Note: the PDK is modified. The flow below ran on ASAP7 with modified .lib files, in which the cells' delays, pin capacitances and power were randomly rescaled. The results are therefore not those of the original ASAP7. The other PDK files (.lef, .gds, wire RC) are unchanged.

--- config.mk ---
export PLATFORM = asap7
export DESIGN_NAME = video_timing_gen_flat
export DESIGN_NICKNAME = d
export VERILOG_FILES = /design/src/rtl/video_timing_gen_pkg.sv /design/src/rtl/video_timing_gen_if.sv /design/src/rtl/video_pattern_rom.sv /design/src/rtl/video_timing_gen.sv /design/src/flat_wrapper.sv
export SDC_FILE = /design/constraint.sdc
export NUM_CORES = 1
export LEC_CHECK = 0
export BUFFER_PORTS_ARGS = -buffer_cell BUFx2_ASAP7_75t_R
export CORE_MARGIN = 1.5
export CORE_UTILIZATION = 30
export CORNER = TC
export DETAILED_ROUTE_END_ITERATION = 6
export GPL_TIMING_DRIVEN = 0
export MAX_ROUTING_LAYER = M5
export PLACE_DENSITY_LB_ADDON = 0.1
export SLEW_MARGIN = 30
export SYNTH_ARGS = -nofsm -noshare
export SYNTH_HDL_FRONTEND = slang
export SYNTH_SLANG_ARGS = --single-unit
export TC_NLDM_LIB_FILES = /design/modified/asap7sc7p5t_AO_RVT_TT_nldm_211120.lib /design/modified/asap7sc7p5t_INVBUF_RVT_TT_nldm_220122.lib /design/modified/asap7sc7p5t_OA_RVT_TT_nldm_211120.lib /design/modified/asap7sc7p5t_SIMPLE_RVT_TT_nldm_211120.lib /design/modified/asap7sc7p5t_SEQ_RVT_TT_nldm_220123.lib
--- constraint.sdc ---
# times in ps, capacitances in fF
create_clock -name clk -period 720 [get_ports clk]
set_input_delay 72 -clock clk [delete_from_list [all_inputs] [get_ports clk]]
set_output_delay 72 -clock clk [all_outputs]
set_load 1 [all_outputs]
--- src/rtl/video_timing_gen_pkg.sv ---
// Shared definitions for the video timing generator: pattern-select encoding
// and the colour-bar palette.
package video_timing_gen_pkg;

  localparam int CNT_W = 12;

  typedef enum logic [1:0] {
    PAT_BARS    = 2'd0,
    PAT_RAMP    = 2'd1,
    PAT_CHECKER = 2'd2,
    PAT_BOX     = 2'd3
  } pat_e;

  // Index 0 is the leftmost bar: white, yellow, cyan, green, magenta, red, blue, black.
  localparam logic [7:0][23:0] BAR_TABLE = {
    24'h000000, 24'h0000FF, 24'hFF0000, 24'hFF00FF,
    24'h00FF00, 24'h00FFFF, 24'hFFFF00, 24'hFFFFFF
  };

  function automatic logic [23:0] grey(input logic [7:0] lvl);
    return {lvl, lvl, lvl};
  endfunction

endpackage

--- src/rtl/video_timing_gen_if.sv ---
// Registered video output bundle: data enable, syncs, RGB pixel and frame marker.
interface video_timing_gen_if;

  logic        de_out;
  logic        h_sync_out;
  logic        v_sync_out;
  logic [23:0] pixel_out;
  logic        frame_start;

  modport master (
    output de_out,
    output h_sync_out,
    output v_sync_out,
    output pixel_out,
    output frame_start
  );

  modport slave (
    input de_out,
    input h_sync_out,
    input v_sync_out,
    input pixel_out,
    input frame_start
  );

endinterface

--- src/rtl/video_pattern_rom.sv ---
// Combinational test-pattern generator: maps pattern select, raster position
// and box origin to a 24-bit RGB value.
module video_pattern_rom
  import video_timing_gen_pkg::*;
#(
  parameter int IMG_W = 64,
  parameter int BOX   = 8
) (
  input  pat_e               pat,
  input  logic [CNT_W-1:0]   hc,
  input  logic [CNT_W-1:0]   vc,
  input  logic [CNT_W-1:0]   bx,
  input  logic [CNT_W-1:0]   by,
  output logic [23:0]        rgb
);

  logic [31:0] bar_wide;
  logic [31:0] ramp_wide;
  logic [2:0]  bar_idx;
  logic [7:0]  ramp;
  logic        in_box;

  // Constant divisors reduce to shifts when IMG_W is a power of two.
  always_comb begin
    bar_wide  = {17'd0, hc, 3'd0} / IMG_W;
    bar_idx   = (bar_wide > 32'd7) ? 3'd7 : bar_wide[2:0];
    ramp_wide = {16'd0, hc[7:0], 8'd0} / IMG_W;
    ramp      = (ramp_wide > 32'd255) ? 8'hFF : ramp_wide[7:0];
    in_box    = (hc >= bx) && (32'(hc) < 32'(bx) + BOX) &&
                (vc >= by) && (32'(vc) < 32'(by) + BOX);

    rgb = 24'h000000;
    case (pat)
      PAT_BARS:    rgb = BAR_TABLE[bar_idx];
      PAT_RAMP:    rgb = grey(ramp);
      PAT_CHECKER: rgb = (hc[3] ^ vc[3]) ? 24'hFFFFFF : 24'h000000;
      PAT_BOX:     rgb = in_box ? 24'hFFFFFF : 24'h000000;
      default:     rgb = 24'h000000;
    endcase
  end

endmodule

--- src/rtl/video_timing_gen.sv ---
// Raster timing generator with selectable test patterns; counters live here,
// pixel colour comes from video_pattern_rom.
module video_timing_gen
  import video_timing_gen_pkg::*;
#(
  parameter int IMG_W  = 64,
  parameter int IMG_H  = 64,
  parameter int H_FP   = 4,
  parameter int H_SYNC = 4,
  parameter int H_BP   = 8,
  parameter int V_FP   = 2,
  parameter int V_SYNC = 2,
  parameter int V_BP   = 4,
  parameter int BOX    = 8
) (
  input  logic               clk,
  input  logic               rst,
  input  logic               ce,
  input  logic [1:0]         pat,
  video_timing_gen_if.master vid
);

  localparam int H_TOTAL = IMG_W + H_FP + H_SYNC + H_BP;
  localparam int V_TOTAL = IMG_H + V_FP + V_SYNC + V_BP;

  logic [CNT_W-1:0] hc, vc, bx, by;
  pat_e             pat_q;
  pat_e             pat_eff;
  logic             h_end, v_end, frame_origin;
  logic             active, hs_region, vs_region;
  logic [23:0]      rgb;

  always_comb begin
    h_end        = (hc == CNT_W'(H_TOTAL - 1));
    v_end        = (vc == CNT_W'(V_TOTAL - 1));
    frame_origin = (hc == '0) && (vc == '0);
    active       = (hc < CNT_W'(IMG_W)) && (vc < CNT_W'(IMG_H));
    hs_region    = (hc >= CNT_W'(IMG_W + H_FP)) &&
                   (hc <  CNT_W'(IMG_W + H_FP + H_SYNC));
    vs_region    = (vc >= CNT_W'(IMG_H + V_FP)) &&
                   (vc <  CNT_W'(IMG_H + V_FP + V_SYNC));
    // The first pixel of a frame already uses the newly sampled pattern.
    pat_eff      = frame_origin ? pat_e'(pat) : pat_q;
  end

  video_pattern_rom #(
    .IMG_W (IMG_W),
    .BOX   (BOX)
  ) u_rom (
    .pat (pat_eff),
    .hc  (hc),
    .vc  (vc),
    .bx  (bx),
    .by  (by),
    .rgb (rgb)
  );

  always_ff @(posedge clk or negedge rst) begin
    if (!rst) begin
      hc <= '0;
      vc <= '0;
    end else if (ce) begin
      if (h_end) begin
        hc <= '0;
        vc <= v_end ? '0 : vc + 1'b1;
      end else begin
        hc <= hc + 1'b1;
      end
    end
  end

  // Box advances once per frame, stepping down a row after each horizontal sweep.
  always_ff @(posedge clk or negedge rst) begin
    if (!rst) begin
      bx <= '0;
      by <= '0;
    end else if (ce && h_end && v_end) begin
      if (bx == CNT_W'(IMG_W - BOX - 1)) begin
        bx <= '0;
        by <= (by == CNT_W'(IMG_H - BOX - 1)) ? '0 : by + 1'b1;
      end else begin
        bx <= bx + 1'b1;
      end
    end
  end

  always_ff @(posedge clk or negedge rst) begin
    if (!rst) begin
      pat_q <= PAT_BARS;
    end else if (ce && frame_origin) begin
      pat_q <= pat_e'(pat);
    end
  end

  always_ff @(posedge clk or negedge rst) begin
    if (!rst) begin
      vid.de_out      <= 1'b0;
      vid.h_sync_out  <= 1'b0;
      vid.v_sync_out  <= 1'b0;
      vid.pixel_out   <= 24'h000000;
      vid.frame_start <= 1'b0;
    end else if (ce) begin
      vid.de_out      <= active;
      vid.h_sync_out  <= hs_region;
      vid.v_sync_out  <= vs_region;
      vid.pixel_out   <= active ? rgb : 24'h000000;
      vid.frame_start <= frame_origin;
    end else begin
      vid.frame_start <= 1'b0;
    end
  end

endmodule
--- src/flat_wrapper.sv ---
// flat-port wrapper written by rule: the top's interface ports become plain ports
module video_timing_gen_flat import video_timing_gen_pkg::*;
#(
  parameter int IMG_W  = 64,
  parameter int IMG_H  = 64,
  parameter int H_FP   = 4,
  parameter int H_SYNC = 4,
  parameter int H_BP   = 8,
  parameter int V_FP   = 2,
  parameter int V_SYNC = 2,
  parameter int V_BP   = 4,
  parameter int BOX    = 8
)
  (clk, rst, ce, pat, vid_de_out, vid_h_sync_out, vid_v_sync_out, vid_pixel_out, vid_frame_start);
  video_timing_gen_if vid_i ();
  input  logic clk;
  input  logic rst;
  input  logic ce;
  input  logic [1:0] pat;
  output wire logic [$bits(vid_i.de_out)-1:0] vid_de_out;
  output wire logic [$bits(vid_i.h_sync_out)-1:0] vid_h_sync_out;
  output wire logic [$bits(vid_i.v_sync_out)-1:0] vid_v_sync_out;
  output wire logic [$bits(vid_i.pixel_out)-1:0] vid_pixel_out;
  output wire logic [$bits(vid_i.frame_start)-1:0] vid_frame_start;
  assign vid_de_out = vid_i.de_out;
  assign vid_h_sync_out = vid_i.h_sync_out;
  assign vid_v_sync_out = vid_i.v_sync_out;
  assign vid_pixel_out = vid_i.pixel_out;
  assign vid_frame_start = vid_i.frame_start;
  video_timing_gen #(.IMG_W(IMG_W), .IMG_H(IMG_H), .H_FP(H_FP), .H_SYNC(H_SYNC), .H_BP(H_BP), .V_FP(V_FP), .V_SYNC(V_SYNC), .V_BP(V_BP), .BOX(BOX)) u_core (.clk(clk), .rst(rst), .ce(ce), .pat(pat), .vid(vid_i));
endmodule
--- asap7_excerpts/config.mk ---
# From asap7/config.mk (excerpt)
# The design's config.mk overrides what is set with ?=.
export DONT_USE_CELLS          = *x1p*_ASAP7* *xp*_ASAP7*
export DONT_USE_CELLS          += SDF* ICG*
export IO_PLACER_H             ?= M4
export IO_PLACER_V             ?= M5
export MIN_ROUTING_LAYER       ?= M2
export MIN_CLK_ROUTING_LAYER   ?= M4
export MAX_ROUTING_LAYER       ?= M7
--- asap7_excerpts/tech.lef ---
# From asap7/lef/asap7_tech_1x_201209.lef (excerpt)
LAYER M1
  TYPE ROUTING ;
  DIRECTION VERTICAL ;
  PITCH 0.036 ;
  WIDTH 0.018 ;
END M1
LAYER M2
  TYPE ROUTING ;
  DIRECTION HORIZONTAL ;
  WIDTH 0.018 ;
  PITCH 0.045 0.036 ;
END M2
LAYER M3
  TYPE ROUTING ;
  DIRECTION VERTICAL ;
  PITCH 0.036 ;
  WIDTH 0.018 ;
END M3
LAYER M4
  TYPE ROUTING ;
  DIRECTION HORIZONTAL ;
  PITCH 0.048 ;
  WIDTH 0.024 ;
END M4
LAYER M5
  TYPE ROUTING ;
  DIRECTION VERTICAL ;
  PITCH 0.048 ;
  WIDTH 0.024 ;
END M5
LAYER M6
  TYPE ROUTING ;
  DIRECTION HORIZONTAL ;
  PITCH 0.064 ;
  WIDTH 0.032 ;
END M6
LAYER M7
  TYPE ROUTING ;
  DIRECTION VERTICAL ;
  PITCH 0.064 ;
  WIDTH 0.032 ;
  TYPE ROUTING ;
  DIRECTION VERTICAL ;
END M7
# From asap7/lef/asap7sc7p5t_28_R_1x_220121a.lef (excerpt)
SITE asap7sc7p5t
  CLASS CORE ;
  SIZE 0.054 BY 0.270 ;
END asap7sc7p5t
--- asap7_excerpts/setRC.tcl ---
# From asap7/setRC.tcl (excerpt)
# Resistance in kohm and capacitance in fF, per um of wire. Final timing uses extracted values instead.
set_layer_rc -layer M2 -resistance 4.62311E-02 -capacitance 1.84542E-01
set_layer_rc -layer M3 -resistance 3.63251E-02 -capacitance 1.53955E-01
set_layer_rc -layer M4 -resistance 2.03083E-02 -capacitance 1.89434E-01
set_layer_rc -layer M5 -resistance 1.93005E-02 -capacitance 1.71593E-01
set_layer_rc -layer M6 -resistance 1.18619E-02 -capacitance 1.76146E-01
set_layer_rc -layer M7 -resistance 1.25311E-02 -capacitance 1.47030E-01
set_wire_rc -signal -resistance 3.23151E-02 -capacitance 1.73323E-01
set_wire_rc -clock -resistance 5.13971E-02 -capacitance 1.44549E-01
--- asap7_excerpts/modified/cells.lib ---
/* modified .lib: these are not the original PDK's values */
/* An excerpt, not the whole library; the values are the modified ones that the flow read. It holds,
   for a selection of cell families, the type with the most total area after synthesis of the first
   run. It also covers part of the worst setup path after layout of the first run. Some of that
   path's arcs have their delay table, with only the index points near the path's slews and loads.
   Of an arc's conditions, only those that set its delay on the path are kept. The other tables are
   samples, cut to their first index points. Units and nominal conditions, the same in each file,
   are given once. Everything else is left out. */
/* /design/modified/asap7sc7p5t_AO_RVT_TT_nldm_211120.lib (modified) */
library (asap7sc7p5t_AO_RVT_TT_nldm_211120) {
  delay_model : table_lookup;
  capacitive_load_unit (1,ff);
  leakage_power_unit : "1pW";
  time_unit : "1ps";
  voltage_unit : "1V";
  input_threshold_pct_fall : 50;
  input_threshold_pct_rise : 50;
  nom_voltage : 0.7;
  output_threshold_pct_fall : 50;
  output_threshold_pct_rise : 50;
  slew_lower_threshold_pct_fall : 10;
  slew_lower_threshold_pct_rise : 10;
  slew_upper_threshold_pct_fall : 90;
  slew_upper_threshold_pct_rise : 90;
  lu_table_template (delay_template_7x7_x1) {
    variable_1 : input_net_transition;
    variable_2 : total_output_net_capacitance;
  }
  cell (AO21x1_ASAP7_75t_R) {
    area : 0.08748;
    leakage_power () {
      value : 168.653;
    }
    pin (Y) {
      direction : output;
      function : "(A1 * A2) + (B)";
      max_capacitance : 46.08;
    }
    pin (A1) {
      direction : input;
      capacitance : 0.772875;
    }
    pin (A2) {
      direction : input;
      capacitance : 0.792328;
    }
    pin (B) {
      direction : input;
      capacitance : 0.793324;
    }
  }
  cell (AO32x1_ASAP7_75t_R) {
    area : 0.11664;
    pin (Y) {
      direction : output;
      function : "(A1 * A2 * A3) + (B1 * B2)";
      max_capacitance : 46.08;
      timing () {
        related_pin : "B1";
        timing_sense : positive_unate;
        timing_type : combinational;
        when : "(A1 * A2 * !A3 * B2)";
        cell_fall (delay_template_7x7_x1) {
          index_1 ("10, 20");
          index_2 ("0.72, 1.44");
          values ( \
            "47.2744, 52.9197", \
            "51.9408, 57.4408" \
          );
        }
      }
    }
    pin (A1) {
      direction : input;
      capacitance : 0.698335;
    }
    pin (A2) {
      direction : input;
      capacitance : 0.579452;
    }
    pin (A3) {
      direction : input;
      capacitance : 0.646805;
    }
    pin (B1) {
      direction : input;
      capacitance : 0.615841;
    }
    pin (B2) {
      direction : input;
      capacitance : 0.557575;
    }
  }
}
/* /design/modified/asap7sc7p5t_INVBUF_RVT_TT_nldm_220122.lib (modified) */
library (asap7sc7p5t_INVBUF_RVT_TT_nldm_211120) {
  lu_table_template (delay_template_7x7_x1) {
    variable_1 : input_net_transition;
    variable_2 : total_output_net_capacitance;
  }
  cell (BUFx2_ASAP7_75t_R) {
    area : 0.0729;
    leakage_power () {
      value : 182.811;
    }
    pin (Y) {
      direction : output;
      function : "A";
      max_capacitance : 92.16;
    }
    pin (A) {
      direction : input;
      capacitance : 0.587707;
    }
  }
  cell (BUFx3_ASAP7_75t_R) {
    area : 0.08748;
    pin (Y) {
      direction : output;
      function : "A";
      max_capacitance : 92.16;
      timing () {
        related_pin : "A";
        timing_sense : positive_unate;
        timing_type : combinational;
        cell_fall (delay_template_7x7_x1) {
          index_1 ("5, 10, 20, 40, 80, 160");
          index_2 ("1.44, 2.88, 5.76");
          values ( \
            "19.6346, 22.2627, 26.698", \
            "21.6328, 24.2684, 28.7018", \
            "25.9866, 28.599, 33.0079", \
            "33.3097, 36.058, 40.6131", \
            "43.4264, 46.383, 51.2039", \
            "57.2574, 60.6213, 65.842" \
          );
        }
      }
    }
    pin (A) {
      direction : input;
      capacitance : 0.692549;
    }
  }
  cell (INVx1_ASAP7_75t_R) {
    area : 0.04374;
    leakage_power () {
      value : 38.3691;
    }
    pin (Y) {
      direction : output;
      function : "!A";
      max_capacitance : 46.08;
      timing () {
        related_pin : "A";
        timing_sense : negative_unate;
        timing_type : combinational;
        cell_rise (delay_template_7x7_x1) {
          index_1 ("5, 10, 20");
          index_2 ("0.72, 1.44");
          values ( \
            "8.70301, 12.4", \
            "10.9612, 14.636", \
            "14.6074, 19.2384" \
          );
        }
      }
    }
    pin (A) {
      direction : input;
      capacitance : 0.874098;
    }
  }
}
/* /design/modified/asap7sc7p5t_OA_RVT_TT_nldm_211120.lib (modified) */
library (asap7sc7p5t_OA_RVT_TT_nldm_211120) {
  lu_table_template (delay_template_7x7_x1) {
    variable_1 : input_net_transition;
    variable_2 : total_output_net_capacitance;
  }
  cell (OAI21x1_ASAP7_75t_R) {
    area : 0.11664;
    leakage_power () {
      value : 151.292;
    }
    pin (Y) {
      direction : output;
      function : "(!A1 * !A2) + (!B)";
      max_capacitance : 46.08;
      timing () {
        related_pin : "A2";
        timing_sense : negative_unate;
        timing_type : combinational;
        cell_rise (delay_template_7x7_x1) {
          index_1 ("5, 10, 20");
          index_2 ("0.72, 1.44");
          values ( \
            "18.4946, 23.5713", \
            "20.9267, 26.0175", \
            "25.3434, 30.8036" \
          );
        }
      }
    }
    pin (A1) {
      direction : input;
      capacitance : 1.346;
    }
    pin (A2) {
      direction : input;
      capacitance : 1.15252;
    }
    pin (B) {
      direction : input;
      capacitance : 1.51333;
    }
  }
}
/* /design/modified/asap7sc7p5t_SIMPLE_RVT_TT_nldm_211120.lib (modified) */
library (asap7sc7p5t_SIMPLE_RVT_TT_nldm_211120) {
  lu_table_template (delay_template_7x7_x1) {
    variable_1 : input_net_transition;
    variable_2 : total_output_net_capacitance;
  }
  power_lut_template (power_template_7x7_x1) {
    variable_1 : input_transition_time;
    variable_2 : total_output_net_capacitance;
  }
  cell (AND2x2_ASAP7_75t_R) {
    area : 0.08748;
    leakage_power () {
      value : 109.344;
    }
    pin (Y) {
      direction : output;
      function : "(A * B)";
      max_capacitance : 92.16;
    }
    pin (A) {
      direction : input;
      capacitance : 0.478493;
    }
    pin (B) {
      direction : input;
      capacitance : 0.521059;
    }
  }
  cell (AND4x2_ASAP7_75t_R) {
    area : 0.11664;
    pin (Y) {
      direction : output;
      function : "(A * B * C * D)";
      max_capacitance : 92.16;
      timing () {
        related_pin : "A";
        timing_sense : positive_unate;
        timing_type : combinational;
        cell_rise (delay_template_7x7_x1) {
          index_1 ("20, 40");
          index_2 ("1.44, 2.88, 5.76, 11.52");
          values ( \
            "39.9755, 45.1969, 53.6273, 67.9566", \
            "46.4485, 51.6229, 60.0314, 74.3845" \
          );
        }
      }
    }
    pin (A) {
      direction : input;
      capacitance : 0.588161;
    }
    pin (B) {
      direction : input;
      capacitance : 0.545643;
    }
    pin (C) {
      direction : input;
      capacitance : 0.543196;
    }
    pin (D) {
      direction : input;
      capacitance : 0.560158;
    }
  }
  cell (MAJx2_ASAP7_75t_R) {
    area : 0.13122;
    leakage_power () {
      value : 200.574;
    }
    pin (Y) {
      direction : output;
      function : "(A * B) + (A * C) + (B * C)";
      max_capacitance : 92.16;
      timing () {
        related_pin : "C";
        timing_sense : positive_unate;
        timing_type : combinational;
        when : "(!A * B)";
        cell_fall (delay_template_7x7_x1) {
          index_1 ("10, 20, 40");
          index_2 ("1.44, 2.88");
          values ( \
            "29.3019, 32.9288", \
            "32.2382, 35.866", \
            "37.5582, 41.1744" \
          );
        }
      }
    }
    pin (A) {
      direction : input;
      capacitance : 0.741046;
    }
    pin (B) {
      direction : input;
      capacitance : 1.39836;
    }
    pin (C) {
      direction : input;
      capacitance : 1.18917;
    }
  }
  cell (NAND2x1_ASAP7_75t_R) {
    area : 0.08748;
    leakage_power () {
      value : 70.2513;
    }
    pin (Y) {
      direction : output;
      function : "(!A) + (!B)";
      max_capacitance : 46.08;
      timing () {
        related_pin : "A";
        timing_sense : negative_unate;
        timing_type : combinational;
        cell_rise (delay_template_7x7_x1) {
          index_1 ("5, 10");
          index_2 ("0.72, 1.44, 2.88");
          values ( \
            "17.226, 22.1466, 31.7438", \
            "20.0735, 25.1556, 34.7209" \
          );
        }
      }
    }
    pin (A) {
      direction : input;
      capacitance : 1.0793;
    }
    pin (B) {
      direction : input;
      capacitance : 1.07946;
    }
  }
  cell (NOR2x1_ASAP7_75t_R) {
    area : 0.08748;
    leakage_power () {
      value : 83.7041;
    }
    pin (Y) {
      direction : output;
      function : "(!A * !B)";
      max_capacitance : 46.08;
      timing () {
        related_pin : "A";
        timing_sense : negative_unate;
        timing_type : combinational;
        cell_rise (delay_template_7x7_x1) {
          index_1 ("5, 10, 20");
          index_2 ("0.72, 1.44, 2.88");
          values ( \
            "13.5794, 17.6844, 25.7713", \
            "15.7793, 19.9168, 28.0457", \
            "19.2723, 23.8761, 32.0487" \
          );
        }
      }
    }
    pin (A) {
      direction : input;
      capacitance : 0.931265;
    }
    pin (B) {
      direction : input;
      capacitance : 0.945977;
    }
  }
  cell (OR3x1_ASAP7_75t_R) {
    area : 0.08748;
    leakage_power () {
      value : 84.9564;
    }
    pin (Y) {
      direction : output;
      function : "(A) + (B) + (C)";
      max_capacitance : 46.08;
      internal_power () {
        related_pin : "C";
        rise_power (power_template_7x7_x1) {
          index_1 ("5, 10, 20");
          index_2 ("0.72, 1.44");
          values ( \
            "0.0811427, 0.0845376", \
            "0.0781509, 0.0814828", \
            "0.0750369, 0.0776422" \
          );
        }
      }
    }
    pin (A) {
      direction : input;
      capacitance : 0.68615;
    }
    pin (B) {
      direction : input;
      capacitance : 0.641552;
    }
    pin (C) {
      direction : input;
      capacitance : 0.641884;
    }
  }
  cell (OR3x2_ASAP7_75t_R) {
    area : 0.10206;
    pin (Y) {
      direction : output;
      function : "(A) + (B) + (C)";
      max_capacitance : 92.16;
      timing () {
        related_pin : "C";
        timing_sense : positive_unate;
        timing_type : combinational;
        cell_fall (delay_template_7x7_x1) {
          index_1 ("40, 80");
          index_2 ("2.88, 5.76");
          values ( \
            "60.0984, 68.6959", \
            "68.1409, 77.0159" \
          );
        }
      }
    }
    pin (A) {
      direction : input;
      capacitance : 0.686094;
    }
    pin (B) {
      direction : input;
      capacitance : 0.63929;
    }
    pin (C) {
      direction : input;
      capacitance : 0.673345;
    }
  }
  cell (TIEHIx1_ASAP7_75t_R) {
    area : 0.04374;
    leakage_power () {
      value : 0.868065;
    }
    pin (H) {
      direction : output;
      function : "1";
    }
  }
  cell (XNOR2x2_ASAP7_75t_R) {
    area : 0.16038;
    leakage_power () {
      value : 184.499;
    }
    pin (Y) {
      direction : output;
      function : "(A * B) + (!A * !B)";
      max_capacitance : 92.16;
      timing () {
        related_pin : "A";
        timing_sense : positive_unate;
        timing_type : combinational;
        when : "B";
        cell_rise (delay_template_7x7_x1) {
          index_1 ("5, 10");
          index_2 ("1.44, 2.88");
          values ( \
            "26.8129, 31.338", \
            "28.2266, 32.7511" \
          );
        }
      }
      internal_power () {
        related_pin : "B";
        when : "!A";
        rise_power (power_template_7x7_x1) {
          index_1 ("5, 10");
          index_2 ("1.44, 2.88, 5.76");
          values ( \
            "0.700258, 0.711466, 0.72248", \
            "0.694597, 0.70534, 0.715951" \
          );
        }
      }
    }
    pin (A) {
      direction : input;
      capacitance : 0.924022;
    }
    pin (B) {
      direction : input;
      capacitance : 0.893331;
    }
  }
}
/* /design/modified/asap7sc7p5t_SEQ_RVT_TT_nldm_220123.lib (modified) */
library (asap7sc7p5t_SEQ_RVT_TT_nldm_220123) {
  lu_table_template (delay_template_7x7) {
    variable_1 : input_net_transition;
    variable_2 : total_output_net_capacitance;
  }
  power_lut_template (passive_power_template_7x1) {
    variable_1 : input_transition_time;
  }
  cell (DFFASRHQNx1_ASAP7_75t_R) {
    area : 0.37908;
    leakage_power () {
      value : 424.176;
    }
    pin (QN) {
      direction : output;
      function : "IQN";
      max_capacitance : 46.08;
      timing () {
        related_pin : "CLK";
        timing_sense : non_unate;
        timing_type : rising_edge;
        cell_fall (delay_template_7x7) {
          index_1 ("20, 40");
          index_2 ("2.88, 5.76");
          values ( \
            "107.736, 127.749", \
            "116.181, 136.2" \
          );
        }
      }
    }
    pin (CLK) {
      direction : input;
      capacitance : 0.64343;
      internal_power () {
        when : "(!D * !RESETN * !SETN * !QN)";
        rise_power (passive_power_template_7x1) {
          index_1 ("5, 10, 20");
          values ( \
            "0.325757, 0.322212, 0.316258" \
          );
        }
      }
    }
    pin (D) {
      direction : input;
      capacitance : 0.780734;
    }
    pin (RESETN) {
      direction : input;
      capacitance : 1.02831;
    }
    pin (SETN) {
      direction : input;
      capacitance : 1.50044;
    }
    ff (IQN,IQNN) {
      clear : "!SETN";
      clocked_on : "CLK";
      next_state : "!D";
      preset : "!RESETN";
    }
  }
}
(results with the modified .lib)
=== Word-level counts from Yosys, hierarchy flattened ===
Memory sizes are Yosys's and may differ from the RTL's.
Cells that the tools add are included.

* ROM bits: 192
* Input port bits: 5
* Register bits after elaboration: 78
* Memories: 1
* Output and inout port bits: 28
* Word-level logic and storage cells: 66

* Equal/unequal tests: 7
* Bitwise operators: 1
* $add $sub $neg: 6
* Reductions and logical operators: 15
* Magnitude comparators: 13
* Multiplexer cells: 13

{| class="wikitable"
|+ Memories
! memory !! words !! width !! rd ports !! clocked after memory_dff !! wr ports !! line !! RTL
|-
| (no name shown) || 8 || 24 || 1 || 0 || 0 || video_pattern_rom.sv:34 || <nowiki>PAT_BARS: rgb = BAR_TABLE[bar_idx];</nowiki>
|}

{| class="wikitable"
|+ Operators with widths
! kind !! count
|-
| $mux 24 || 4
|-
| $pmux 24 s4 || 1
|-
| $add 12x1->12 const B || 4
|-
| $lt 12x7->1 const B || 4
|-
| $mux 12 || 4
|-
| $add 12x4->13 const B || 2
|-
| $lt 12x13->1 || 2
|-
| $eq 12x6->1 const B || 2
|-
| $eq 12x7->1 const B || 2
|-
| $ge 12x12->1 || 2
|-
| $ge 12x7->1 const B || 2
|-
| $logic_not 12->1 || 2
|-
| $gt 10x8->1 const B || 1
|-
| $logic_and 1x1->1 || 10
|-
| $gt 9x3->1 const B || 1
|-
| $mux 8 || 1
|-
| $eq 2x2->1 const B || 2
|-
| $lt 3x4->1 const B || 1
|-
| $reduce_and 2->1 || 2
|-
| $mux 3 || 1
|-
| $eq 2x1->1 const B || 1
|-
| $logic_not 2->1 || 1
|-
| $mux 2 || 1
|-
| $mux 1 || 1
|-
| $xor 1x1->1 || 1
|}

=== Depth between registers and ports, before layout ===
Gate-level depths: netlist of the first run.

* Depth in word-level cells: 8
* Gate-level depth with buffers: 12
* Gate-level depth less buffers: 9

=== Hierarchy ===
Synthesis of the first run repeated with hierarchy kept, for this count alone.

* Cell total of the unflattened synthesis: 631
* Area, all modules: 82.348 sq um

{| class="wikitable"
|+ By module, submodules not included
! module !! seq. area each (sq um) !! cells each !! times used !! area an instance (sq um)
|-
| video_timing_gen || 29.568 || 369 || 1 || 56.366
|-
| video_pattern_rom || 0.000 || 262 || 1 || 25.982
|}

=== Worst setup path after synthesis of the first run ===
No wires, ideal clock.

* Kind: register -> register
* Start: register u_core.hc[2]
* End: register u_core.by[7]
* Library setup time: 41.2 ps
* Data required time: 678.8 ps
* Path buffers: 1
* Clock period less this slack: 682.4 ps
* Stages on the path, launching flop included: 11
* Arrival: 641.2 ps
* Path slack: 37.6 ps
* Path through: DFFASRHQNx1 -> INVx1 -> AND4x1 -> NAND2x1 -> OR5x1 -> BUFx2 -> OR5x1 -> OR2x2 -> OR5x1 -> NAND2x1 -> OA21x2

* Word-level cells in the longest chain between the ends: 4

{| class="wikitable"
|+ RTL lines
! what !! line !! RTL
|-
| start, declared || video_timing_gen.sv:26 || <nowiki>logic [CNT_W-1:0] hc, vc, bx, by;</nowiki>
|-
| start signal, assigned || video_timing_gen.sv:67 || <nowiki>hc <= hc + 1'b1;</nowiki>
|-
| $eq 12x7->1 || video_timing_gen.sv:34 || <nowiki>h_end = (hc == CNT_W'(H_TOTAL - 1));</nowiki>
|-
| $logic_and 1x1->1 (2 in series) || video_timing_gen.sv:77 || <nowiki>end else if (ce && h_end && v_end) begin</nowiki>
|-
| $reduce_and 2->1 (no source line) || -- ||
|-
| end signal, assigned || video_timing_gen.sv:80 || <nowiki>by <= (by == CNT_W'(IMG_H - BOX - 1)) ? '0 : by + 1'b1;</nowiki>
|-
| end, declared || video_timing_gen.sv:26 ||
|}

Every way passes these cells.
A chain may end at the register's enable or synchronous reset.

=== Worst setup path in the final report of the first run ===
* Start: register u_core.bx[4]
* End: register u_core.vid.pixel_out[1] (netlist name)

* Word-level cells in the longest chain between the ends: 8
* Elaborated cells on any way between the ends: 9
* Those cells by class: add/sub (1); order compare (2); mux (3); reduce/logical (3)

{| class="wikitable"
|+ RTL lines
! what !! line !! RTL
|-
| start, declared || video_timing_gen.sv:26 ||
|-
| start signal, assigned || video_timing_gen.sv:82 || <nowiki>bx <= bx + 1'b1;</nowiki>
|-
| $add 12x4->13 || video_pattern_rom.sv:29 || <nowiki>in_box = (hc >= bx) && (32'(hc) < 32'(bx) + BOX) &&</nowiki>
|-
| $lt 12x13->1 || video_pattern_rom.sv:29 ||
|-
| $logic_and 1x1->1 (*) (2 in series) || video_pattern_rom.sv:29 ||
|-
| $logic_and 1x1->1 (*) || video_pattern_rom.sv:30 || <nowiki>(vc >= by) && (32'(vc) < 32'(by) + BOX);</nowiki>
|-
| $mux 24 (*) || video_pattern_rom.sv:37 || <nowiki>PAT_BOX: rgb = in_box ? 24'hFFFFFF : 24'h000000;</nowiki>
|-
| $pmux 24 s4 (*) || video_pattern_rom.sv:33 || <nowiki>case (pat)</nowiki>
|-
| $mux 24 (*) || video_timing_gen.sv:106 || <nowiki>vid.pixel_out <= active ? rgb : 24'h000000;</nowiki>
|}

Mark *: on every way between the ends. The rest lies on a longest branch, timed or not.

=== The excerpt's cells in the synthesized netlist of the first run ===
{| class="wikitable"
|+ Instances and area
! cell type !! count !! area of all instances (sq um)
|-
| DFFASRHQNx1 || 75 || 28.431
|-
| XNOR2x2 || 35 || 5.613
|-
| OR3x1 || 42 || 3.674
|-
| INVx1 || 78 || 3.412
|-
| NOR2x1 || 39 || 3.412
|-
| BUFx2 || 37 || 2.697
|-
| AND2x2 || 29 || 2.537
|-
| AO21x1 || 29 || 2.537
|-
| OAI21x1 || 21 || 2.449
|-
| NAND2x1 || 27 || 2.362
|-
| MAJx2 || 4 || 0.525
|-
| AO32x1 || 4 || 0.467
|-
| AND4x2 || 1 || 0.117
|-
| OR3x2 || 1 || 0.102
|-
| TIEHIx1 || 1 || 0.044
|-
| other types (24) || 145 || 17.598
|-
| all cells || 568 || 75.976
|}

=== Cell delays on the worst setup path of the routed design of the first run ===
With extracted wires. A load is pins plus wire; the timer also models wire resistance, so a delay can differ from the table's value at that load.

* Kind: register -> register
* Launch clock arrival: 81.5 ps

{| class="wikitable"
|+ Arc by arc
! cell type !! pins !! edges !! wire delay to the input (ps) !! input slew (ps) !! fanout !! load (fF) !! arc delay (ps)
|-
| DFFASRHQNx1 || CLK to QN || rise to fall || 0.0 || 35.6 || 5 || 4.04 || 122.2
|-
| OR5x1 || B to Y || fall to fall || 0.4 || 70.4 || 5 || 4.80 || 95.5
|-
| OR3x2 || C to Y || fall to fall || 1.1 || 62.2 || 4 || 4.24 || 68.4
|-
| MAJx2 || C to Y || fall to fall || 0.6 || 34.5 || 1 || 0.81 || 34.5
|-
| AO32x1 || B1 to Y || fall to fall || 0.1 || 11.2 || 2 || 1.40 || 53.1
|-
| OA211x2 || C to Y || fall to fall || 0.1 || 26.2 || 1 || 1.48 || 79.8
|-
| AOI21x1 || A2 to Y || fall to rise || 0.1 || 27.7 || 1 || 0.69 || 24.5
|-
| AND4x2 || A to Y || rise to rise || 0.1 || 30.3 || 4 || 5.22 || 54.2
|-
| AOI211x1 || B to Y || rise to fall || 2.3 || 39.9 || 2 || 1.71 || 35.8
|-
| BUFx3 || A to Y || fall to fall || 0.2 || 70.1 || 2 || 2.21 || 42.4
|-
| BUFx3 || A to Y || fall to fall || 0.2 || 14.4 || 3 || 3.92 || 27.6
|-
| OAI21x1 || A2 to Y || fall to rise || 0.4 || 16.5 || 1 || 1.03 || 26.1
|}

* Arrival: 751.4 ps
* Data required time: 767.1 ps
* Path slack: 15.7 ps

(results with the modified .lib)
==> results.toml, run 1 <==
[run_status]
status = "finished, final reports clean"

[sta]
slew_viol_final = 0
hold_slack_ps = 8.63
setup_violations = 0
final_min_period_over_clock_period = 0.978
rsz0062_at_grt = "yes"
final.setup_skew_ps = 7.20
clock.fmax_ghz = 1.42
final.setup.worst_slack_ps = 15.7
worstMarginPinSlew_ps = 190
finalHoldViolCount = 0
timing.setup.tns_ps = 0
period_needed_ps = 704
worst_slew_margin_rel = 0.405

[logic_synthesis]
synthDominantCellAreaShare = 0.374
postSynthAreaPerCell_um2 = 0.134
netlist_area_um2 = 76.0
synthCells = 568
async_reset_ff_frac = 1.00
yosysSeqAreaShare = 0.374
synth_top_flop_cell = "DFFASRHQNx1_ASAP7_75t_R"
synth.ff_latch_count = 75
netlist-cell-type-count = 39
yosys-top-cells-area = "DFFASRHQNx1_ASAP7_75t_R (37%), XNOR2x2_ASAP7_75t_R (7.4%), OR3x1_ASAP7_75t_R (4.8%)"
ys_warn_count = 1
synth_largest_area_cell = "DFFASRHQNx1_ASAP7_75t_R"

[finish]
final_layout_size_suffix_gt1_frac = 0.336
post-route-util = 0.359
layout_common_cells = "INVx1_ASAP7_75t_R (77), DFFASRHQNx1_ASAP7_75t_R (75), TIEHIx1_ASAP7_75t_R (75), BUFx2_ASAP7_75t_R (66), OR3x1_ASAP7_75t_R (42)"
n_antenna_cell = 0
finish.net_count = 708
area.growth.synth_to_final_pct = 17.5
layout.cells.most_common = "INVx1_ASAP7_75t_R"

[clocking]
number_of_levels_the_h_tree_was_split_into = 3
clock_sink_count = 75
clk_latency_ps = 84
clockRootBuffer = "BUFx4_ASAP7_75t_R"
cts_max_path_buffers = 2
clock_tree_from_tritoncts = "done"
tritoncts.num_buffers = 9
cts.reportedPaths.clkPinSlew_ps = 36

[placed_design]
hpwlAfterDp_um = 1330
buffer_ports.inserted = 32
post-place-ws_ps = -41.1
routabilityCongestion = 0.556

[worst_setup_path]
regToRegSetupSlack_ps = 16
cp-startpoint = "u_core.bx[4]"
critical_path.startpoint_type = "flip-flop"
critical_path.max_stage_delay_ps = 122
worstPathArrival_ps = 751
path_delay_family = "compound AO/OA/AOI/OAI gates"
path_cells = "OR5x1, OR3x2, MAJx2, AO32x1, OA211x2, AOI21x1, AND4x2, AOI211x1, BUFx3, BUFx3, OAI21x1"
worst_path_most_repeated_cell = "BUFx3_ASAP7_75t_R"
path_class = "flip-flop to flip-flop"
cp_num_cells = 11
ff2ff_path_depth = 11
critical_path_rt_ps = 767
worst-path-buf-inv = 2
critical_path.slowest_cell = "DFFASRHQNx1_ASAP7_75t_R"
critical_path_peak_fanout = 5
rr_startpoint = "u_core.bx[4]"
worst_setup_path_end_kind = "flip-flop"

[global_routing]
overflow_after_grt = 0
largest_net_degree_at_the_start_of_global_routing = 23
vias_in_the_first_global_route = 5196
overall_global_routing_resource_usage = 0.0762
grt_pass1_wl_um = 2750

[detailed_routing]
viasPerCell = 6.81
detail_route.drc_violations = 0
detailroute.via_count = 5612
wirelength_routed_um = 1720
firstDrtPassIters = 3
drt-wirelength-per-cell_um = 2.08
postRouteAntennaNets = 0
drt_iter0_drc = 80

[power_and_ir_drop]
power_dens_cells_mw_per_mm2 = 4020
p_leak_uw = 0.0876
total_power_consumption_of_the_routed_design_uw = 359
irDropWorstVdd_uv = 1860

[floorplanning]
design.die.area_um2 = 358
ios = 33
die_w_um = 18.9
dieHeight_um = 18.9
floorplan.initialDensity = 0.306
placement_rows = 58
core-area_um2 = 249

[hold_path]
min_path_type = "input pin to async pin"

[job]
max-cap-violations = 0
==> worst paths after layout <==
check | endpoint
max in group asynchronous | u_core.pat_q[1]
worst max-delay path | u_core.vid.pixel_out[1]
min in group clk | u_core.pat_q[0]
worst min-delay path | u_core.hc[8]
worst max register to register | u_core.vid.pixel_out[1]
worst min register to register | u_core.by[5]
==> cell families after synthesis <==
| group | Yosys count | share of synthesized area |
|---|---|---|
| xor gates and xnor gates | 42 | 0.0889 |
| other | 1 | 0.000576 |
| and+or+nand+nor | 201 | 0.246 |
| DFF | 75 | 0.374 |
| AOI/OAI and AO/OA | 129 | 0.201 |
| buffers and inverters | 116 | 0.0823 |
| adders and majority gates | 4 | 0.00691 |
==> Yosys cell counts, types with 6 or more instances <==
cell                      n
AND4x1_ASAP7_75t_R       10
OR5x1_ASAP7_75t_R         9
OR3x1_ASAP7_75t_R        42
BUFx2_ASAP7_75t_R        37
OR4x1_ASAP7_75t_R        10
NOR2x1_ASAP7_75t_R       39
INVx1_ASAP7_75t_R        78
XOR2x2_ASAP7_75t_R        6
OR2x2_ASAP7_75t_R         8
OAI21x1_ASAP7_75t_R      21
DFFASRHQNx1_ASAP7_75t_R  75
AND5x1_ASAP7_75t_R        7
XNOR2x2_ASAP7_75t_R      35
AND3x1_ASAP7_75t_R       14
AO221x1_ASAP7_75t_R       6
AO21x1_ASAP7_75t_R       29
AO22x1_ASAP7_75t_R        7
AOI22x1_ASAP7_75t_R       6
OA211x2_ASAP7_75t_R      19
AND2x2_ASAP7_75t_R       29
OA21x2_ASAP7_75t_R       18
NAND2x1_ASAP7_75t_R      27
==> sequential cells by signal, indices dropped and copies added (netlist names) <==
signal                  flops
u_core.bx                  12
u_core.by                  12
u_core.hc                  12
u_core.pat_q                2
u_core.vc                  12
u_core.vid.de_out           1
u_core.vid.frame_start      1
u_core.vid.h_sync_out       1
u_core.vid.pixel_out       21
u_core.vid.v_sync_out       1
==> worst min-delay path, cell delays in order <==
cell                 delay (ps)
BUFx2_ASAP7_75t_R            16
BUFx5_ASAP7_75t_R            25
BUFx16f_ASAP7_75t_R          27
==> layout make-up <==
| cell class | count | area (um^2) |
|---|---|---|
| Clock inverter | 4 | 0.350 |
| Buffer | 38 | 2.90 |
| Sequential cell | 75 | 28.4 |
| Clock buffer | 12 | 1.53 |
| Timing Repair Buffer | 50 | 4.62 |
| Inverter | 78 | 3.43 |
| Fill cell | 1241 | 159 |
| Multi-Input combinational cell | 376 | 41.3 |
| Tie cell | 75 | 3.28 |
| Tap cell | 116 | 3.38 |
==> metal layers <==
layer | wire [um] | vias up | global-route usage
M1 | - | 2139 | -
M3 | 872 | 183 | 0.121
M6 | 0 | 0 | -
M5 | 29 | 0 | 0.0113
M7 | 0 | - | -
M4 | 62 | 30 | 0.0129
M2 | 754 | 3260 | 0.138
==> power breakdown <==
part	internal, uW	switching, uW
combinational	58.4	66.0
clock	42.0	60.8
sequential	122	9.83
total	222	137
==> stage by stage <==
| step | instances | cell area (um^2) |
|---|---|---|
| after floorplan | 642 | 79.2 |
| after global placement | 790 | 84.9 |
| after detailed placement | 795 | 86.1 |
| after CTS | 817 | 88.5 |
| after global routing | 824 | 89.3 |
| final | 824 | 89.3 |
==> what timing repair did <==
action | 4_1_cts | 5_1_grt
hold endpoints to repair | 19 | 0
gates resized for setup | 2 | 6
hold buffers | 2 | 0
setup buffers | 4 | 7
setup endpoints to repair | 6 | 6
pin swaps | 1 | 4
(Power assumes the default switching activity.)
==> inputs of run 2 (changes only) <==
Settings changed: ABC_AREA set to 1.
(results with the modified .lib)
==> results.toml, run 2 <==
[global_routing]
grt_pass1_wl_um = 2710
global_route.usage.m3 = 0.110
global_route.usage.m4 = 0.00931
largest_net_degree_at_the_start_of_global_routing = 31
gr-usage-m2 = 0.145
overflow_after_grt = 0
overall_global_routing_resource_usage = 0.0745
grt-busiest-layer = "M2"
vias_in_the_first_global_route = 5152

[sta]
final_min_period_over_clock_period = 0.881
worstMarginPinSlew_ps = 177
rsz0062_at_grt = "no"
period_needed_ps = 634
setup_violations = 0
slew_viol_final = 0
finalHoldViolCount = 0
final.setup_skew_ps = 7.33
worst_slew_margin_rel = 0.447
timing.setup.tns_ps = 0
clock.fmax_ghz = 1.58

[finish]
layout.cell_area.non_filler_um2 = 92.8
nFillCells = 1337
final_layout_size_suffix_gt1_frac = 0.271
area.growth.synth_to_final_pct = 15.3
layout.cells.most_common = "INVx1_ASAP7_75t_R"
largest_register_ffs = 21
n_antenna_cell = 0
layout_common_cells = "INVx1_ASAP7_75t_R (126), AND3x1_ASAP7_75t_R (76), DFFASRHQNx1_ASAP7_75t_R (75), TIEHIx1_ASAP7_75t_R (75), NOR2x1_ASAP7_75t_R (73)"
finish.net_count = 768
registers.top_by_ff_count = "u_core.vid.pixel_out"
area.sequential_um2 = 28.4
multi_input_area_um2 = 44.3

[floorplanning]
placement_rows = 60
ios = 33
die_w_um = 19.4
floorplan.initialDensity = 0.304
design.die.area_um2 = 376
dieHeight_um = 19.4
core-area_um2 = 265

[worst_setup_path]
path_class = "flip-flop to flip-flop"
critical_path_peak_fanout = 10
critical_path.startpoint_type = "flip-flop"
worstPathArrival_ps = 686
critical_path_rt_ps = 772
worst_setup_path_end_kind = "flip-flop"

[logic_synthesis]
async_reset_ff_frac = 1.00
synthDominantCellAreaShare = 0.353
yosys-top-cells-area = "DFFASRHQNx1_ASAP7_75t_R (35%), XOR2x2_ASAP7_75t_R (10%), AND3x1_ASAP7_75t_R (8.3%)"
ys_warn_count = 1
postSynthAreaPerCell_um2 = 0.125
synth_largest_area_cell = "DFFASRHQNx1_ASAP7_75t_R"
synth_top_flop_cell = "DFFASRHQNx1_ASAP7_75t_R"
yosysSeqAreaShare = 0.353
netlist_area_um2 = 80.5
synth.ff_latch_count = 75
post-synth-top-count-cell = "INVx1_ASAP7_75t_R"
netlist-cell-type-count = 31
netlist_top_cells_count = "INVx1_ASAP7_75t_R (126), AND3x1_ASAP7_75t_R (76), DFFASRHQNx1_ASAP7_75t_R (75)"
synthCells = 642

[clocking]
cts_max_path_buffers = 2
clockRootBuffer = "BUFx4_ASAP7_75t_R"
tritoncts.num_buffers = 9
cts_setup_buffers = 0
clk_latency_ps = 84
clock_sink_count = 75
clock_tree_from_tritoncts = "done"
number_of_levels_the_h_tree_was_split_into = 3
cts.reportedPaths.clkPinSlew_ps = 40
cts-resized-gates = 0

[power_and_ir_drop]
power_dens_cells_mw_per_mm2 = 3240
irDropWorstVdd_uv = 1340
p_leak_uw = 0.0863

[detailed_routing]
firstDrtPassIters = 4
detailroute.via_count = 5538
drt-wirelength-per-cell_um = 1.94
drt_iter0_drc = 124
detail_route.drc_violations = 0
wirelength_routed_um = 1730
postRouteAntennaNets = 0
viasPerCell = 6.24

[placed_design]
postPlaceCellArea_um2 = 90.4
routabilityCongestion = 0.626
hpwlAfterDp_um = 1380
buffer_ports.inserted = 32

[hold_path]
min_path_type = "input pin to async pin"

[run_status]
status = "finished, final reports clean"

[job]
max-cap-violations = 0
## run 2: changes by cell type after synthesis, sizes merged, moves of 10 or more
cell	delta
AND2	+18
AND3	+64
AO21	-19
AOI21	+15
BUF	-16
INV	+50
NAND2	+12
NOR2	+35
OA211	-15
OAI21	+11
OR3	-40
OR4	-10
XNOR2	-32
XOR2	+47
## run 2: what timing repair did
| action | 4_1_cts | 5_1_grt |
|---|---|---|
| hold buffers | 2 | 0 |
| endpoints found under the setup margin | 0 | 0 |
| hold endpoints to repair | 22 | 0 |
## run 2: final cells by class
| type | count | area share |
|---|---|---|
| multi-input combinational | 416 | 0.478 |
| sequential | 75 | 0.306 |
| inverter | 128 | 0.0607 |
| tap | 120 | 0.0377 |
| timing repair buffer | 36 | 0.0354 |
| tie | 75 | 0.0354 |
| buffer | 22 | 0.0220 |
| clock buffer | 12 | 0.0203 |
| clock inverter | 4 | 0.00424 |
## run 2: power breakdown
group,internal [uW],leakage (uW),switching [uW]
combinational,29.2,0.0650,39.5
sequential,106,0.0174,6.59
clock,54.1,0.00386,65.0
total,189,0.0863,111
## run 2: kinds of logic after synthesis
logic type | count (synthesis) | synth area share
compound gates | 81 | 0.115
xor+xnor | 57 | 0.114
fa+ha+maj | 12 | 0.0196
buf+inv | 150 | 0.0953
flops | 75 | 0.353
other cells | 1 | 0.000543
simple gates | 266 | 0.303
## run 2: metrics by stage
step / utilization / hold WS [ps] / worst slack (ps) / power, uW / std cells
after floorplan: - / 40.5 / 165 / 173 / 716
after global placement: 0.338 / 108 / 92.0 / 184 / 868
after detailed placement: 0.341 / 74.1 / 91.3 / 185 / 870
after CTS: 0.350 / 6.17 / 82.7 / 304 / 888
after global routing: 0.350 / 5.21 / 60.3 / 311 / 888
final: 0.350 / 9.46 / 85.8 / 301 / 888
## run 2: worst max-delay path: stages, from the launching register on
cell	delay, ps
DFFASRHQNx1_ASAP7_75t_R	136
INVx1_ASAP7_75t_R	56
NOR2x1_ASAP7_75t_R	43
NOR2x1_ASAP7_75t_R	25
AND3x1_ASAP7_75t_R	38
INVx1_ASAP7_75t_R	19
OAI21x1_ASAP7_75t_R	30
NOR2x1_ASAP7_75t_R	33
NOR2x1_ASAP7_75t_R	22
AND3x1_ASAP7_75t_R	29
AND3x2_ASAP7_75t_R	35
OAI21x1_ASAP7_75t_R	38
BUFx6f_ASAP7_75t_R	44
AND3x1_ASAP7_75t_R	23
OAI21x1_ASAP7_75t_R	25
## run 2: routing by layer
layer	wire length, um	vias to the layer above	part of all wire
M1	-	2186	-
M2	810	3167	0.47
M3	807	163	0.47
M4	74	22	0.043
M5	35	0	0.020
M6	0	0	0
M7	0	-	0
## run 2: worst paths after layout
kind | startpoint | depth (start not counted) | slack, ps | endpoint
worst max-delay path | u_core.vc[9] | 14 | 86 | u_core.vid.pixel_out[22]
worst min-delay path | rst | 3 | 9 | u_core.vid.pixel_out[13]
worst max register to register | u_core.vc[9] | 14 | 86 | u_core.vid.pixel_out[22]
worst min register to register | u_core.hc[1] | 1 | 110 | u_core.hc[1]
max in group asynchronous | rst | 3 | 623 | u_core.bx[11]
min in group clk | pat[1] | 3 | 13 | u_core.pat_q[1]
==> inputs of run 3 (changes only) <==
Settings changed: BUFFER_PORTS_ARGS -buffer_cell BUFx2_ASAP7_75t_R to not set, DONT_BUFFER_PORTS set to 1.
(results with the modified .lib)
==> results.toml, run 3 (synthesis gave the netlist of run 2 again) <==
[run_status]
status = "finished, final reports clean"

[global_routing]
largest_net_degree_at_the_start_of_global_routing = 76
gr-usage-m2 = 0.143
overall_global_routing_resource_usage = 0.0741
overflow_after_grt = 0
grt_pass1_wl_um = 2680
vias_in_the_first_global_route = 4930
global_route.usage.m4 = 0.0118
global_route.usage.m3 = 0.110
grt-busiest-layer = "M2"

[finish]
largest_register_ffs = 21
n_antenna_cell = 0
finish.net_count = 738
nFillCells = 1356
area.growth.synth_to_final_pct = 12.0
registers.top_by_ff_count = "u_core.vid.pixel_out"
layout_common_cells = "INVx1_ASAP7_75t_R (126), AND3x1_ASAP7_75t_R (76), DFFASRHQNx1_ASAP7_75t_R (75), TIEHIx1_ASAP7_75t_R (75), NOR2x1_ASAP7_75t_R (73)"
layout.cells.most_common = "INVx1_ASAP7_75t_R"
post-route-util = 0.340
final_layout_size_suffix_gt1_frac = 0.241

[sta]
worstMarginPinSlew_ps = 119
clock.fmax_ghz = 1.58
final.setup.worst_slack_ps = 88.4
slew_viol_final = 0
worst_slew_margin_rel = 0.628
finalHoldViolCount = 0
rsz0062_at_grt = "no"
period_needed_ps = 632
timing.setup.tns_ps = 0
setup_violations = 0
final_min_period_over_clock_period = 0.877
final.setup_skew_ps = 7.19

[clocking]
cts.reportedPaths.clkPinSlew_ps = 40
cts_setup_buffers = 0
clockRootBuffer = "BUFx4_ASAP7_75t_R"
clock_sink_count = 75
clock_tree_from_tritoncts = "done"
clk_latency_ps = 86
number_of_levels_the_h_tree_was_split_into = 3
cts_hold_buf = 4
tritoncts.num_buffers = 9
cts_max_path_buffers = 2

[floorplanning]
die_w_um = 19.4
design.die.area_um2 = 376
placement_rows = 60
dieHeight_um = 19.4
core-area_um2 = 265
floorplan.initialDensity = 0.304
ios = 33

[detailed_routing]
detailroute.via_count = 5294
postRouteAntennaNets = 0
drt-wirelength-per-cell_um = 1.98
firstDrtPassIters = 4
detail_route.drc_violations = 0
m3_length_um = 807
wirelength_routed_um = 1700
detail_route.wirelength.m2_um = 781
detailroute.wirelength.m4_um = 81
drt_iter0_drc = 142
viasPerCell = 6.17

[power_and_ir_drop]
p_leak_uw = 0.0801
irDropWorstVdd_uv = 1270
power_dens_cells_mw_per_mm2 = 3250

[placed_design]
routabilityCongestion = 0.616
post-place-ws_ps = 89.8
buffer_ports.inserted = 0
hpwlAfterDp_um = 1330

[worst_setup_path]
path_class = "flip-flop to flip-flop"
critical_path_peak_fanout = 10
critical_path.startpoint_type = "flip-flop"
worst_setup_path_end_kind = "flip-flop"
worstPathArrival_ps = 684
critical_path_rt_ps = 772

[hold_path]
min_path_type = "input pin to flip-flop"

[job]
max-cap-violations = 0
## run 3: changes by cell type in the layout (fill, tap and decap cells not counted), sizes merged
cell  previous run  this run
BUF             70        39
INV            132       133
## run 3: worst max-delay path, cell delays in order, from the launching register on
cell and delay, ps:
DFFASRHQNx1_ASAP7_75t_R 134, INVx1_ASAP7_75t_R 55, NOR2x1_ASAP7_75t_R 43, NOR2x1_ASAP7_75t_R 25, AND3x1_ASAP7_75t_R 38, INVx1_ASAP7_75t_R 19, OAI21x1_ASAP7_75t_R 30, NOR2x1_ASAP7_75t_R 33
NOR2x1_ASAP7_75t_R 23, AND3x1_ASAP7_75t_R 29, AND3x2_ASAP7_75t_R 35, OAI21x1_ASAP7_75t_R 36, BUFx6f_ASAP7_75t_R 43, AND3x1_ASAP7_75t_R 23, OAI21x1_ASAP7_75t_R 26
## run 3: stage by stage
step | area (um^2) | hold slack (ps) | total power, uW | instances
after floorplan | 83.7 | 40.5 | 173 | 716
after global routing | 90.2 | 3.96 | 303 | 858
after CTS | 89.7 | 5.43 | 295 | 856
after global placement | 87.2 | 41.5 | 180 | 836
after detailed placement | 87.2 | 41.5 | 180 | 836
final | 90.2 | 6.62 | 293 | 858
## run 3: path summary, 6_finish.rpt
path	from	endpoint	slack, ps	cells past startpoint
max in group asynchronous	rst	u_core.bx[7]	591	4
hold / removal	pat[1]	u_core.pat_q[1]	7	3
setup reg to reg	u_core.vc[9]	u_core.vid.pixel_out[22]	88	14
min in group asynchronous	rst	u_core.vid.pixel_out[11]	8	3
hold reg to reg	u_core.hc[1]	u_core.hc[1]	109	1
setup / recovery	u_core.vc[9]	u_core.vid.pixel_out[22]	88	14
## run 3: report_power, final
group	total, uW	switching (uW)	internal [uW]
combinational	68.2	39.4	28.7
sequential	113	6.54	106
clock	112	66.8	45.7
total	293	113	180
## run 3: final cells by class
| type | count | area, um^2 | share of cell area |
|---|---|---|---|
| clock inverters | 5 | 0.496 | 0.00550 |
| inverters | 128 | 5.63 | 0.0624 |
| repair buffers | 6 | 0.904 | 0.0100 |
| well taps | 120 | 3.50 | 0.0388 |
| multi-input cells | 416 | 44.3 | 0.492 |
| flip-flops and latches | 75 | 28.4 | 0.315 |
| clock buffers | 11 | 1.56 | 0.0173 |
| tie cells | 75 | 3.28 | 0.0364 |
| plain buffers | 22 | 2.04 | 0.0226 |
## run 3: metal layers
| metal | vias to the layer above | share of wire |
|---|---|---|
| M7 | - | 0 |
| M6 | 0 | 0 |
| M3 | 155 | 0.47 |
| M2 | 2984 | 0.46 |
| M5 | 0 | 0.019 |
| M4 | 27 | 0.048 |
| M1 | 2128 | - |
